==> config.mk <==
export PLATFORM = asap7
export DESIGN_NAME = rom_bus_ctrl
export DESIGN_NICKNAME = d
export VERILOG_FILES = /design/src/rtl/rom_bus_ctrl.sv
export SDC_FILE = /design/constraint.sdc
export NUM_CORES = 1
export LEC_CHECK = 0
export BUFFER_PORTS_ARGS = -buffer_cell BUFx2_ASAP7_75t_R
export CAP_MARGIN = 20
export CELL_PAD_IN_SITES_DETAIL_PLACEMENT = 2
export CELL_PAD_IN_SITES_GLOBAL_PLACEMENT = 2
export CORE_UTILIZATION = 27
export CORNER = TC
export CTS_CLUSTER_SIZE = 24
export DETAILED_ROUTE_END_ITERATION = 10
export GPL_TIMING_DRIVEN = 0
export PLACE_DENSITY = 0.82
export RECOVER_POWER = 25
export SYNTH_ARGS = -nofsm -noshare
export SYNTH_HDL_FRONTEND = slang
export SYNTH_SLANG_ARGS = --single-unit
==> constraint.sdc <==
# times in ps, capacitances in fF
create_clock -name CLK -period 170 [get_ports CLK]
set_input_delay 8.5 -clock CLK [delete_from_list [all_inputs] [get_ports CLK]]
set_output_delay 8.5 -clock CLK [all_outputs]
set_load 5 [all_outputs]
==> src/rtl/rom_bus_ctrl.sv <==
// Bus-cycle sequencer between an 8085 multiplexed bus and an 8775-style ROM:
// latches the low address on ALE, decodes the ROM region, drives CSn/OEn and inserts READY wait states.
module rom_bus_ctrl #(
  parameter int unsigned WAIT_STATES = 1,
  parameter logic [7:0]  BASE        = 8'h00,
  parameter logic [7:0]  MASK        = 8'hF8
) (
  input  logic       CLK,
  input  logic       RESETn,
  input  logic [7:0] AD,
  input  logic [7:0] A_HI,
  input  logic       ALE,
  input  logic       RDn,
  input  logic       WRn,
  input  logic       IO_Mn,
  output logic [7:0] ADD,
  output logic       CSn,
  output logic       OEn,
  output logic       READY,
  output logic       WR_ERR
);

  localparam logic [3:0] WS = 4'(WAIT_STATES);

  typedef enum logic [1:0] {
    S_IDLE,
    S_ADDR,
    S_WAIT,
    S_DATA
  } state_t;

  state_t     state_q, state_d;
  logic [3:0] wcnt_q, wcnt_d;
  logic [7:0] add_d;
  logic       wr_err_d;
  logic       hit;

  assign hit = ~IO_Mn & ((A_HI & MASK) == (BASE & MASK));

  always_comb begin
    state_d  = state_q;
    wcnt_d   = wcnt_q;
    add_d    = ADD;
    wr_err_d = 1'b0;
    if (ALE) begin
      // ALE abandons whatever cycle was in progress
      add_d   = AD;
      state_d = hit ? S_ADDR : S_IDLE;
    end else begin
      unique case (state_q)
        S_IDLE: state_d = S_IDLE;
        S_ADDR: begin
          if (!RDn) begin
            if (WS == 4'd0) begin
              state_d = S_DATA;
            end else begin
              state_d = S_WAIT;
              wcnt_d  = WS;
            end
          end else if (!WRn) begin
            wr_err_d = 1'b1;
            state_d  = S_IDLE;
          end
        end
        S_WAIT: begin
          if (RDn) begin
            state_d = S_IDLE;
          end else if (wcnt_q == 4'd1) begin
            state_d = S_DATA;
          end else begin
            wcnt_d = wcnt_q - 4'd1;
          end
        end
        S_DATA: begin
          if (RDn) state_d = S_IDLE;
        end
        default: state_d = S_IDLE;
      endcase
    end
  end

  // Outputs are registered from the next state so they line up with the state register
  always_ff @(posedge CLK) begin
    if (!RESETn) begin
      state_q <= S_IDLE;
      wcnt_q  <= '0;
      ADD     <= '0;
      CSn     <= 1'b1;
      OEn     <= 1'b1;
      READY   <= 1'b1;
      WR_ERR  <= 1'b0;
    end else begin
      state_q <= state_d;
      wcnt_q  <= wcnt_d;
      ADD     <= add_d;
      CSn     <= (state_d == S_IDLE);
      OEn     <= ~((state_d == S_WAIT) || (state_d == S_DATA));
      READY   <= (state_d != S_WAIT);
      WR_ERR  <= wr_err_d;
    end
  end

endmodule

# Word-level counts from Yosys, hierarchy flattened
# Index checks and enable logic that the tools add are counted.
# totals
output_inout_bits	12
romBits	0
register_bits	18
inputBits	22
mem_count	0
mem_bits_rw	0
latchBits	0
# classes
shifts	0
div	0
bitwise	7
eq_ne	10
multipliers	0
mux	13
addsub	1
reduce_logical	7
order_cmp	0
# op_table
op	n
$mux W2	6
$mux W4	3
$eq A2 B2 Y1 const B	4
$logic_not A8 Y1	1
$ne A2 B2 Y1 const B	4
$pmux W2 S4	1
$pmux W4 S2	1
$not A1 Y1	6
$reduce_and A5 Y1	1
$eq A4 B1 Y1 const B	1
$logic_not A2 Y1	2
$reduce_or A4 Y1	1
$sub A4 B1 Y4 const B	1
$eq A2 B1 Y1 const B	1
$mux W1	2
$reduce_bool A2 Y1	1
$and A1 B1 Y1	1
$logic_or A1 B1 Y1	1

# Logic depth before layout (Yosys ltp)
# Gate-level depths: netlist of run 1.
# depth
depth_word	8
ltp_mapped	5
ltp_nobuf	4

# Least setup slack after synthesis of run 1
# Ideal clock, no wire load.
# synth_path
path_type	register -> register
startpoint	reg wcnt_q[0]
endpoint	reg wcnt_q[2]
path_buffers	0
period_less_slack_ps	191.9
path_stages_with_launch	5
t_arrival_ps	171.5
path_slack_ps	-21.9
setup_ps	20.4
path_cell_list	DFFHQNx1 INVx2 AO31x2 AO221x1 AO32x1
# synth_between
elab_chain_len	4
# synth_lines
element	line	source
start: declaration	33	logic [3:0] wcnt_q, wcnt_d;
start signal: assignment	94	wcnt_q <= wcnt_d;
$sub A4 B1 Y4	71	wcnt_d = wcnt_q - 4'd1;
$mux W4	68	end else if (wcnt_q == 4'd1) begin
$mux W4	66	if (RDn) begin
$pmux W4 S2	50	unique case (state_q)
# Parallel ways exist; a longest one is shown, timed or not. The select of a mux whose other input is x is not followed.
# A chain may end at the register's enable or synchronous reset.

# Worst setup path after layout of run 1
# Ends and elaborated chain as after synthesis.

==> impl_summary.log, run 1 <==
[metrics] clock share of power: 27.5%
[metrics] category of the most critical setup path: register to register
[metrics] CTS tree: done
[metrics] startpoint of the lowest-slack register-to-register path: wcnt_q[0]
[metrics] clock root buffer: BUFx2_ASAP7_75t_R
[metrics] capturing element type of the critical path: register
[metrics] count of vias placed by the detailed router: 1008
[metrics] pwr dens: 14400 mW/mm²
[metrics] weighted congestion at the end of routability-driven global placement: 0.498
[metrics] count of cells along the worst register-to-register path: 4
[metrics] starting density of the core: 28.5%
[metrics] total number of placement rows: 24
[metrics] Net count, final: 171
[metrics] share of total power in sequential cells: 52.3%
[metrics] commonest cells after routing, fill and taps aside: BUFx2_ASAP7_75t_R, INVx1_ASAP7_75t_R, DFFHQNx1_ASAP7_75t_R
[metrics] sequential fraction of the synthesis area: 42.5%
[metrics] cells along the critical path: BUFx3, OR4x1, AND3x1, AO32x1
[metrics] dpl cell area: 15.9 µm²
[metrics] sum of routed wire segments on M2: 125 µm
[metrics] placeable core region: 43.4 µm²
[metrics] final worst path period need: 196 ps
[metrics] most instantiated flip-flop cell in the synthesis netlist: DFFHQNx1_ASAP7_75t_R
[metrics] Post-Place Cells: 176
[metrics] Routed M4 length: 20 µm
[metrics] most frequent standard cell in the layout excluding fill and tap cells: BUFx2_ASAP7_75t_R
[metrics] wire length of the first global-routing pass: 512 µm
[metrics] final antenna diode count: 0
[metrics] height of the chip: 8.77 µm
[metrics] vias per inst: 5.14
[metrics] Worst EP required: 217 ps
[metrics] Hold Path Depth: 4
[metrics] DP Wirelength: 225 µm
[metrics] M3 WL post-DR: 145 µm
[metrics] non-filler cells, final: 196
[metrics] VDD IR-drop max: 0.00243 V
[metrics] final hold slack: 1.82 ps
[metrics] Max Transition Viols Final: 0
[metrics] fill cell instance count of the final layout: 290
[metrics] capture instance of the worst register-to-register path: wcnt_q[2]
[metrics] average wire length per cell after detail routing: 1.57 µm
[metrics] final design area excluding fillers: 17.6 µm²
[metrics] setup ws final: -25.9 ps
[metrics] post-synthesis net count: 121
[metrics] last element of the critical path: wcnt_q[2]
[metrics] netlist area before placement: 12.4 µm²
[metrics] number of design-rule violations left by the first detailed-router iteration: 20
[metrics] result of the run: complete, but fails checks
[metrics] die span in x: 8.77 µm
[metrics] number of synthesis warnings: 1
[metrics] synthesized instance count: 99
[metrics] number of routed nets with antenna violations: 0
[metrics] clock latency of the later-clocked register in the worst-skew pair: 46 ps
[metrics] share of async-settable or async-resettable flops after synthesis: 0%
[metrics] count of input and output buffers: 29
[metrics] pin count of the biggest net entering global routing: 11
[metrics] Maximum Capacitance Violations: 0
[metrics] switching pwr: 69.6 µW
[metrics] Data arrival, critical path: 243 ps
[metrics] type of the tightest min-delay check: input port to register
[metrics] cts bufs inserted: 3
[metrics] fmax: 5.11 GHz
[metrics] worst clock skew: 3.09 ps
[metrics] RSZ-0062 raised after global routing: yes
[metrics] internal power consumption: 183 µW
[metrics] violations in the final reports: setup timing
[metrics] Setup violations, final: 7
[metrics] delay of the slowest cell on the worst path: 76 ps
[metrics] via count of the first global-routing pass: 1108
[metrics] total wire length: 307 µm
[metrics] first drt pass iteration count: 2
[metrics] kind of start point of the critical path: register
[metrics] register-to-register setup slack: -26 ps
[metrics] Post-Synthesis Mean Instance Area: 0.125 µm²
[metrics] H-tree lvl count: 1
[metrics] critical path's slowest cell: DFFHQNx2_ASAP7_75t_R
[metrics] DRC violations left: 0
[metrics] Final period util: 115%
[metrics] Setup Slack @ Placement: -32.7 ps
[metrics] grt ovf: 0
[metrics] cell type with the largest total area after synthesis: DFFHQNx1_ASAP7_75t_R
[metrics] synth unique cells: 22
[metrics] Gate power share: 20.2%
[metrics] proportion of netlist area held by the largest area contributor: 42.5%
[metrics] startpoint of the most critical setup path: wcnt_q[0]
[metrics] synthesis-stage register bit count: 18
[metrics] accumulated negative setup slack: -115 ps
[metrics] Slew headroom: 82.2%
[metrics] DIE AREA: 76.8 µm²
[metrics] total routing resource utilization after global routing: 5.39%
[metrics] total I/O pin count: 34
[metrics] final hold vios: 0
[metrics] clock tree sinks: 18
[metrics] switching share of power: 27.5%
[metrics] slew of the pin with the lowest slew margin: 57.0 ps
[metrics] largest fanout on the critical path: 4
[metrics] share of post-route cells with drive strength above 1: 50.0%
[metrics] layout-stage area growth over the synthesis result: 42.3%
[metrics] Synth area leaders: DFFHQNx1_ASAP7_75t_R, INVx1_ASAP7_75t_R, OA211x2_ASAP7_75t_R
[metrics] maximum buffer depth of the clock tree: 2
[metrics] clock slew at the register clock pins of the worst setup and hold paths: 32 ps
[metrics] leakage power: 15.3 nW
==> registers in the layout (all words and copies together), names as in the netlist <==
signal   count
ADD          8
CSn          1
OEn          1
READY        1
WR_ERR       1
state_q      2
wcnt_q       4
==> metal layers <==
| layer | up-vias | track usage, % | share of wire (%) |
|---|---|---|---|
| M7 | - | 0 | 0 |
| M6 | 0 | 0 | 0 |
| M5 | 0 | 3.09 | 4.9 |
| M4 | 13 | 1.77 | 6.5 |
| M3 | 42 | 11.0 | 47 |
| M2 | 526 | 10.3 | 41 |
| M1 | 427 | - | - |
==> cell families (layout without fill, tap and decap cells) <==
family,count (synthesis),after routing,share of synthesized area [%]
AND/OR/NAND/NOR,28,28,20.8
flip-flops,18,18,42.5
AO/OA/AOI/OAI,22,22,24.2
buffers and inverters,31,80,12.6
==> cell usage after synthesis (2+ instances only) <==
master                instances
INVx1_ASAP7_75t_R            26
DFFHQNx1_ASAP7_75t_R         18
NAND2x1_ASAP7_75t_R           9
OA211x2_ASAP7_75t_R           8
AND4x1_ASAP7_75t_R            4
AND3x1_ASAP7_75t_R            3
AO21x1_ASAP7_75t_R            3
AO32x1_ASAP7_75t_R            3
BUFx2_ASAP7_75t_R             3
NOR2x1_ASAP7_75t_R            3
OR2x2_ASAP7_75t_R             3
AND2x2_ASAP7_75t_R            2
AO221x1_ASAP7_75t_R           2
AO31x2_ASAP7_75t_R            2
AOI211x1_ASAP7_75t_R          2
OR4x1_ASAP7_75t_R             2
==> power by group through the flow <==
stage | sequential (mW) | combinational [mW] | clock, mW
3_3_place_gp | 0.138 | 0.0448 | 0
4_1_cts | 0.132 | 0.0514 | 0.0707
2_1_floorplan | 0.138 | 0.0301 | 0
5_1_grt | 0.133 | 0.0539 | 0.0763
3_5_place_dp | 0.138 | 0.0455 | 0
6_report | 0.132 | 0.0511 | 0.0695
==> timing repair <==
| action | 4_1_cts | 5_1_grt |
|---|---|---|
| pin swaps | 2 | 1 |
| setup buffers | 8 | 1 |
| endpoints found under the hold margin | 7 | 0 |
| endpoints found under the setup margin | 8 | 7 |
| cloned | 0 | 0 |
| hold buffers | 7 | 0 |
| resized for setup | 3 | 0 |
==> worst min path at each step <==
stage             from         end  slack, ps
3_3_place_gp     AD[4]      ADD[4]         45
5_1_grt        A_HI[3]  state_q[0]        0.5
4_1_cts        A_HI[3]  state_q[0]          1
6_report       A_HI[3]  state_q[0]          2
2_1_floorplan   RESETn   wcnt_q[0]         20
3_5_place_dp     AD[3]      ADD[3]         45
==> layout make-up <==
| cell class | count | area (µm²) | share of cell area (%) |
|---|---|---|---|
| multi-input cells | 50 | 5.61 | 31.9 |
| flip-flops and latches | 18 | 5.26 | 29.9 |
| repair buffers | 45 | 3.41 | 19.4 |
| well taps | 48 | 1.40 | 7.95 |
| inverters | 27 | 1.21 | 6.88 |
| plain buffers | 4 | 0.365 | 2.07 |
| clock buffers | 4 | 0.335 | 1.91 |
==> per-stage QoR <==
stage	util, %	power, mW
floorplan	-	0.168
global placement	36.6	0.183
detailed placement	36.6	0.183
CTS	40.4	0.254
global route	40.6	0.263
finish	40.6	0.253
==> critical path, delay by kind of cell (launching register included) <==
family,cells,cell delay (ps)
AO/OA/AOI/OAI,1,33
flip-flops,1,76
AND/OR/NAND/NOR,2,61
buffers and inverters,1,27
(Power assumes the default switching activity.)
==> inputs of run 2 (changes only) <==
--- a/config.mk
+++ b/config.mk
@@ -16,6 +16,7 @@
 export GPL_TIMING_DRIVEN = 0
 export PLACE_DENSITY = 0.82
 export RECOVER_POWER = 25
+export SETUP_SLACK_MARGIN = 10.0
 export SYNTH_ARGS = -nofsm -noshare
 export SYNTH_HDL_FRONTEND = slang
 export SYNTH_SLANG_ARGS = --single-unit
==> run 2 against run 1 <==
  * The flow still finishes with violations (setup timing)
  * Global-route usage is 0.43 points lower
  * Power is 5.1% lower
  * Sequential power hardly changed
  * Non-clock buffer count is 2 higher
  * Register-to-register slack better by 5 ps
  * Combinational power is 3% higher
  * Maximum frequency is 2.8% higher
  * Clock power is 21% lower
  * Worst hold slack better by 0.50 ps
  * Via count is 4.0% higher
  * Largest power group unchanged
==> impl_summary.log, run 2 (synthesized netlist as in run 1, its figures left out) <==
[metrics] count of vias placed by the detailed router: 1048 (+4.0%)
[metrics] starting density of the core: 28.5% (unchanged)
[metrics] largest registers: ADD x8, wcnt_q x4, state_q x2
[metrics] Worst EP required: 206 ps (-11 ps)
[metrics] maximum buffer depth of the clock tree: 2 (unchanged)
[metrics] clock latency of the later-clocked register in the worst-skew pair: 45 ps (about the same)
[metrics] via count of the first global-routing pass: 1060 (-4.3%)
[metrics] Net count, final: 173 (+1.2%)
[metrics] cells along the critical path: INVx2, AO31x2, AO221x1, AO32x1
[metrics] Gate power share: 22.0% (+1.8 points)
[metrics] total I/O pin count: 34 (unchanged)
[metrics] number of design-rule violations left by the first detailed-router iteration: 23 (+15%)
[metrics] final hold vios: 0 (unchanged)
[metrics] critical path's slowest cell: DFFHQNx2_ASAP7_75t_R
[metrics] count of input and output buffers: 29 (unchanged)
[metrics] worst clock skew: 3.79 ps (+0.695 ps)
[metrics] total power after layout: 240 µW (-5.1%)
[metrics] die span in x: 8.77 µm (unchanged)
[metrics] share of post-route cells with drive strength above 1: 50.3% (+0.34 points)
[metrics] pin count of the biggest net entering global routing: 11 (unchanged)
[metrics] total routing resource utilization after global routing: 4.96% (-0.43 points)
[metrics] cts bufs inserted: 3 (unchanged)
[metrics] result of the run: complete, but fails checks
[metrics] type of the tightest min-delay check: input port to register
[metrics] final worst path period need: 191 ps (-5.33 ps)
[metrics] vias per inst: 5.32 (+3.4%)
[metrics] clock root buffer: BUFx2_ASAP7_75t_R
[metrics] H-tree lvl count: 1 (unchanged)
[metrics] Setup violations, final: 7 (unchanged)
[metrics] DRC violations left: 0 (unchanged)
[metrics] commonest cells after routing, fill and taps aside: BUFx2_ASAP7_75t_R, INVx1_ASAP7_75t_R, DFFHQNx1_ASAP7_75t_R
[metrics] final hold slack: 2.32 ps (+0.503 ps)
[metrics] total number of placement rows: 24 (unchanged)
[metrics] RSZ-0062 raised after global routing: yes
[metrics] clock tree sinks: 18 (unchanged)
[metrics] delay of the slowest cell on the worst path: 76 ps (about the same)
[metrics] kind of start point of the critical path: register
[metrics] clock slew at the register clock pins of the worst setup and hold paths: 30 ps (-2 ps)
[metrics] Biggest register: ADD
[metrics] first drt pass iteration count: 3 (+1)
[metrics] category of the most critical setup path: register to register
[metrics] switching share of power: 27.4% (-0.14 points)
[metrics] total wire length: 292 µm (-4.9%)
[metrics] number of routed nets with antenna violations: 0 (unchanged)
[metrics] largest fanout on the critical path: 5 (+1)
[metrics] switching pwr: 65.8 µW (-5.5%)
[metrics] Setup Slack @ Placement: -30.5 ps (+2.25 ps)
[metrics] dpl cell area: 15.9 µm² (+0.18%)
[metrics] placeable core region: 43.4 µm² (unchanged)
[metrics] Max Transition Viols Final: 0 (unchanged)
[metrics] DIE AREA: 76.8 µm² (unchanged)
[metrics] flip-flop count of the largest register after layout: 8 (unchanged)
[metrics] height of the chip: 8.77 µm (unchanged)
[metrics] internal power consumption: 174 µW (-4.9%)
[metrics] fmax: 5.25 GHz (+2.8%)
[metrics] weighted congestion at the end of routability-driven global placement: 0.492 (-1.3%)
[metrics] final antenna diode count: 0 (unchanged)
[metrics] grt ovf: 0 (unchanged)
[metrics] Final period util: 112% (-3.1 points)
[metrics] share of total power in sequential cells: 55.1% (+2.8 points)
[metrics] capturing element type of the critical path: register
[metrics] fill cell instance count of the final layout: 284 (-2.1%)
[metrics] cell type group with the largest total delay on the critical path: compound AO/OA/AOI/OAI gates
[metrics] layout-stage area growth over the synthesis result: 43.6%
[metrics] wire length of the first global-routing pass: 483 µm (-5.7%)
[metrics] Critical path buffers and inverters: 1 (unchanged)
[metrics] final design area excluding fillers: 17.8 µm² (+0.91%)
[metrics] clock share of power: 22.9% (-4.6 points)
[metrics] VDD IR-drop max: 0.00238 V (-2.0%)
[metrics] most frequent standard cell in the layout excluding fill and tap cells: BUFx2_ASAP7_75t_R
[metrics] CTS tree: done
[metrics] violations in the final reports: setup timing
[metrics] leakage power: 15.9 nW (+4.3%)
[metrics] DP Wirelength: 211 µm (-6.3%)
[metrics] setup ws final: -20.5 ps (+5.33 ps)
[metrics] slew of the pin with the lowest slew margin: 55.2 ps (-1.83 ps)
[metrics] Slew headroom: 82.7% (+0.57 points)
[metrics] average wire length per cell after detail routing: 1.48 µm (-5.4%)
[metrics] Maximum Capacitance Violations: 0 (unchanged)
[metrics] pwr dens: 13500 mW/mm² (-5.9%)
[metrics] Data arrival, critical path: 227 ps (-17 ps)
[run 2: worst register-to-register path: stages, from the launching register on]
cell                  delay, ps
DFFHQNx2_ASAP7_75t_R         76
INVx2_ASAP7_75t_R            18
AO31x2_ASAP7_75t_R           31
AO221x1_ASAP7_75t_R          32
AO32x1_ASAP7_75t_R           24
[run 2: power groups by stage]
stage / Sequential [mW] / Clock [mW] / Combinational, mW
after floorplan: 0.138 / 0 / 0.0301
after global placement: 0.138 / 0 / 0.0448
after detailed placement: 0.138 / 0 / 0.0454
after CTS: 0.133 / 0.0565 / 0.0503
after global routing: 0.133 / 0.0603 / 0.0553
final: 0.132 / 0.0550 / 0.0528
[run 2: metrics by stage]
stage | std cells | utilization, % | setup TNS (ps)
finish | 197 | 40.9 | -98.7
global route | 197 | 40.9 | -123
CTS | 191 | 39.9 | -92.6
detailed placement | 176 | 36.7 | -158
global placement | 176 | 36.7 | -159
floorplan | 99 | - | -81.6
[run 2: worst paths after layout]
path,end,cells past startpoint,slack [ps],start
hold reg to reg,ADD[1],2,75,ADD[1]
setup reg to reg,wcnt_q[2],4,-21,wcnt_q[0]
setup / recovery,wcnt_q[2],4,-21,wcnt_q[0]
hold / removal,WR_ERR,3,2,RDn
[run 2: cell type report]
type / count / area [µm²] / share of cell area [%]
clock buffer: 3 / 0.219 / 1.23
buffer: 3 / 0.292 / 1.64
sequential: 18 / 5.26 / 29.6
tap: 48 / 1.40 / 7.88
inverter: 27 / 1.22 / 6.90
multi-input combinational: 50 / 5.55 / 31.3
timing repair buffer: 48 / 3.81 / 21.4
[run 2: metal layers]
layer | share of wire (%) | wire (µm) | global-route usage [%]
M7 | 0 | 0 | 0
M3 | 47 | 137 | 9.60
M4 | 7.9 | 23 | 2.20
M6 | 0 | 0 | 0
M5 | 4.5 | 13 | 2.36
M2 | 40 | 118 | 10.1
[run 2: timing repair]
| action | in CTS | in global routing |
|---|---|---|
| endpoints found under the hold margin | 7 | 0 |
| gates resized for setup | 3 | 0 |
| setup buffers | 6 | 7 |
| hold buffers | 6 | 0 |
| pin swaps | 6 | 0 |
| endpoints found under the setup margin | 9 | 11 |
==> inputs of run 3 (changes only) <==
--- a/config.mk
+++ b/config.mk
@@ -13,7 +13,6 @@
 export CORNER = TC
 export CTS_CLUSTER_SIZE = 24
 export DETAILED_ROUTE_END_ITERATION = 10
-export GPL_TIMING_DRIVEN = 0
 export PLACE_DENSITY = 0.82
 export RECOVER_POWER = 25
 export SETUP_SLACK_MARGIN = 10.0
==> run 3 against run 2 <==
  * Utilization is 1.0 points higher
  * The flow still finishes with violations (setup timing)
  * Critical endpoint is now wcnt_q[3]
  * Die area is the same
  * Clock skew increased by 0.099 ps
  * Clock power rose by 25%
  * Via count down 2.4%
==> impl_summary.log, run 3 (synthesized netlist as in run 1, its figures left out) <==
[metrics] capture instance of the worst register-to-register path: wcnt_q[3]
[metrics] share of total power in sequential cells: 52.0% (-3.1 points)
[metrics] violations in the final reports: setup timing
[metrics] number of design-rule violations left by the first detailed-router iteration: 16 (-30%)
[metrics] final hold vios: 0 (unchanged)
[metrics] slew of the pin with the lowest slew margin: 56.4 ps (+1.17 ps)
[metrics] vias per inst: 5.06 (-4.8%)
[metrics] category of the most critical setup path: register to register
[metrics] Maximum Capacitance Violations: 0 (unchanged)
[metrics] final worst path period need: 191 ps (+0.198 ps)
[metrics] Data arrival, critical path: 228 ps (about the same)
[metrics] DRC violations left: 0 (unchanged)
[metrics] H-tree lvl count: 1 (unchanged)
[metrics] maximum buffer depth of the clock tree: 2 (unchanged)
[metrics] cts bufs inserted: 3 (unchanged)
[metrics] total routing resource utilization after global routing: 5.16% (+0.20 points)
[metrics] kind of start point of the critical path: register
[metrics] Post-Place Cells: 182 (+3.4%)
[metrics] clock share of power: 26.9% (+4.0 points)
[metrics] largest registers: ADD x8, wcnt_q x4, state_q x2
[metrics] Slew headroom: 82.4% (-0.36 points)
[metrics] register-to-register setup slack: -21 ps (about the same)
[metrics] leakage power: 16.6 nW (+4.3%)
[metrics] wire length of the first global-routing pass: 491 µm (+1.7%)
[metrics] first drt pass iteration count: 4 (+1)
[metrics] setup ws final: -20.7 ps (-0.198 ps)
[metrics] clock root buffer: BUFx2_ASAP7_75t_R
[metrics] non-filler cells, final: 202 (+2.5%)
[metrics] Net count, final: 177 (+2.3%)
[metrics] most frequent standard cell in the layout excluding fill and tap cells: BUFx2_ASAP7_75t_R
[metrics] hold-critical path endpoint: wcnt_q[3]
[metrics] DP Wirelength: 235 µm (+12%)
[metrics] Gate power share: 21.0% (-1.0 points)
[metrics] total I/O pin count: 34 (unchanged)
[metrics] result of the run: complete, but fails checks
[metrics] commonest cells after routing, fill and taps aside: BUFx2_ASAP7_75t_R, INVx1_ASAP7_75t_R, BUFx3_ASAP7_75t_R
[metrics] switching pwr: 69.2 µW (+5.1%)
[metrics] layout-stage area growth over the synthesis result: 47.3%
[metrics] via count of the first global-routing pass: 1104 (+4.2%)
[metrics] Max Transition Viols Final: 0 (unchanged)
[metrics] placeable core region: 43.4 µm² (unchanged)
[metrics] critical path's slowest cell: DFFHQNx2_ASAP7_75t_R
[metrics] total wire length: 312 µm (+6.8%)
[metrics] DIE AREA: 76.8 µm² (unchanged)
[metrics] type of the tightest min-delay check: input port to register
[metrics] Final period util: 112% (+0.12 points)
[metrics] startpoint of the lowest-slack register-to-register path: wcnt_q[0]
[metrics] clock tree sinks: 18 (unchanged)
[metrics] delay of the slowest cell on the worst path: 80 ps (+4 ps)
[metrics] launch point of the worst hold path: RESETn
[metrics] flip-flop count of the largest register after layout: 8 (unchanged)
[metrics] Setup violations, final: 7 (unchanged)
[metrics] height of the chip: 8.77 µm (unchanged)
[metrics] weighted congestion at the end of routability-driven global placement: 0.497 (+0.96%)
[metrics] worst clock skew: 3.88 ps (+0.0989 ps)
[metrics] die span in x: 8.77 µm (unchanged)
[metrics] Setup Slack @ Placement: -22.3 ps (+8.17 ps)
[metrics] final hold slack: 5.12 ps (+2.80 ps)
[metrics] internal power consumption: 185 µW (+6.2%)
[metrics] Worst EP required: 207 ps (about the same)
[metrics] CTS tree: done
[metrics] count of input and output buffers: 30 (+3.4%)
[metrics] clock latency of the later-clocked register in the worst-skew pair: 46 ps (about the same)
[metrics] grt ovf: 0 (unchanged)
[metrics] number of routed nets with antenna violations: 0 (unchanged)
[metrics] VDD IR-drop max: 0.00311 V (+31%)
[metrics] Biggest register: ADD
[metrics] pin count of the biggest net entering global routing: 17 (+6)
[metrics] final antenna diode count: 0 (unchanged)
[metrics] pwr dens: 14000 mW/mm² (+3.3%)
[metrics] capturing element type of the critical path: register
[metrics] count of cells along the worst register-to-register path: 4 (unchanged)
[metrics] Hold Path Depth: 2 (-1)
[metrics] RSZ-0062 raised after global routing: yes
[metrics] clock slew at the register clock pins of the worst setup and hold paths: 33 ps (+2 ps)
[metrics] average wire length per cell after detail routing: 1.54 µm (+4.2%)
[metrics] largest fanout on the critical path: 6 (+1)
[metrics] share of post-route cells with drive strength above 1: 53.2% (+2.9 points)
[metrics] fmax: 5.24 GHz (-0.10%)
[metrics] count of vias placed by the detailed router: 1023 (-2.4%)
[metrics] total power after layout: 254 µW (+5.9%)
[metrics] starting density of the core: 28.5% (unchanged)
[metrics] switching share of power: 27.2% (-0.22 points)
[metrics] cells along the critical path: INVx2, AO31x2, AO221x1, AO32x1
[metrics] total number of placement rows: 24 (unchanged)
-- run 3: changes by cell type in the layout (fill, tap and decap cells not counted) --
| cell | previous run | this run |
|---|---|---|
| BUFx2_ASAP7_75t_R | 40 | 38 |
| BUFx4f_ASAP7_75t_R | 0 | 1 |
| INVx1_ASAP7_75t_R | 24 | 23 |
| AND3x4_ASAP7_75t_R | 0 | 1 |
| AND3x1_ASAP7_75t_R | 3 | 2 |
| BUFx3_ASAP7_75t_R | 11 | 20 |
| BUFx6f_ASAP7_75t_R | 3 | 0 |
| INVx2_ASAP7_75t_R | 3 | 4 |
-- run 3: worst max path at each step --
stage,startpoint,end,slack [ps],cells past startpoint
6_report,wcnt_q[0],wcnt_q[3],-21,4
5_1_grt,wcnt_q[0],wcnt_q[3],-26,4
4_1_cts,wcnt_q[0],wcnt_q[3],-20,4
3_5_place_dp,state_q[1],wcnt_q[1],-22,4
3_3_place_gp,wcnt_q[0],wcnt_q[2],-18,4
2_1_floorplan,wcnt_q[0],wcnt_q[3],-20,4
-- run 3: power groups by stage --
stage          sequential [mW]  combinational, mW  clock [mW]
2_1_floorplan            0.138             0.0301           0
3_3_place_gp             0.138             0.0461           0
3_5_place_dp             0.138             0.0468           0
4_1_cts                  0.132             0.0500      0.0709
5_1_grt                  0.133             0.0561      0.0748
6_report                 0.132             0.0535      0.0686
-- run 3: what timing repair did --
action / 4_1_cts / 5_1_grt
pin swaps: 3 / 6
hold buffers: 6 / 2
gates resized for setup: 1 / 7
endpoints found under the hold margin: 5 / 1
endpoints found under the setup margin: 9 / 14
setup buffers: 3 / 5
-- run 3: layout make-up --
type                    count  area, µm²
fillers                   296       25.2
well taps                  48       1.40
clock buffers               4      0.335
inverters                  27       1.24
flip-flops and latches     18       5.26
repair buffers             55       4.30
multi-input cells          50       5.67
-- run 3: per-layer routing --
layer  share of wire, %  wire length, µm  global-route usage [%]
M2                   38              119                    9.74
M3                   52              161                    10.6
M4                  6.1               19                    2.47
M5                  4.2               13                    2.24
M6                    0                0                       0
M7                    0                0                       0
-- run 3: worst max-delay path, delay by kind of cell (launching register included) --
kind            cells  cell delay, ps
flops               1              80
buf+inv             1              17
compound gates      3              85
-- run 3: metrics by stage --
stage	utilization [%]	setup TNS [ps]	area, µm²
6_report	42.0	-99.4	18.2
5_1_grt	42.0	-133	18.2
4_1_cts	40.2	-88.3	17.4
3_5_place_dp	37.8	-116	16.4
3_3_place_gp	37.8	-92.1	16.4
2_1_floorplan	-	-81.6	12.4
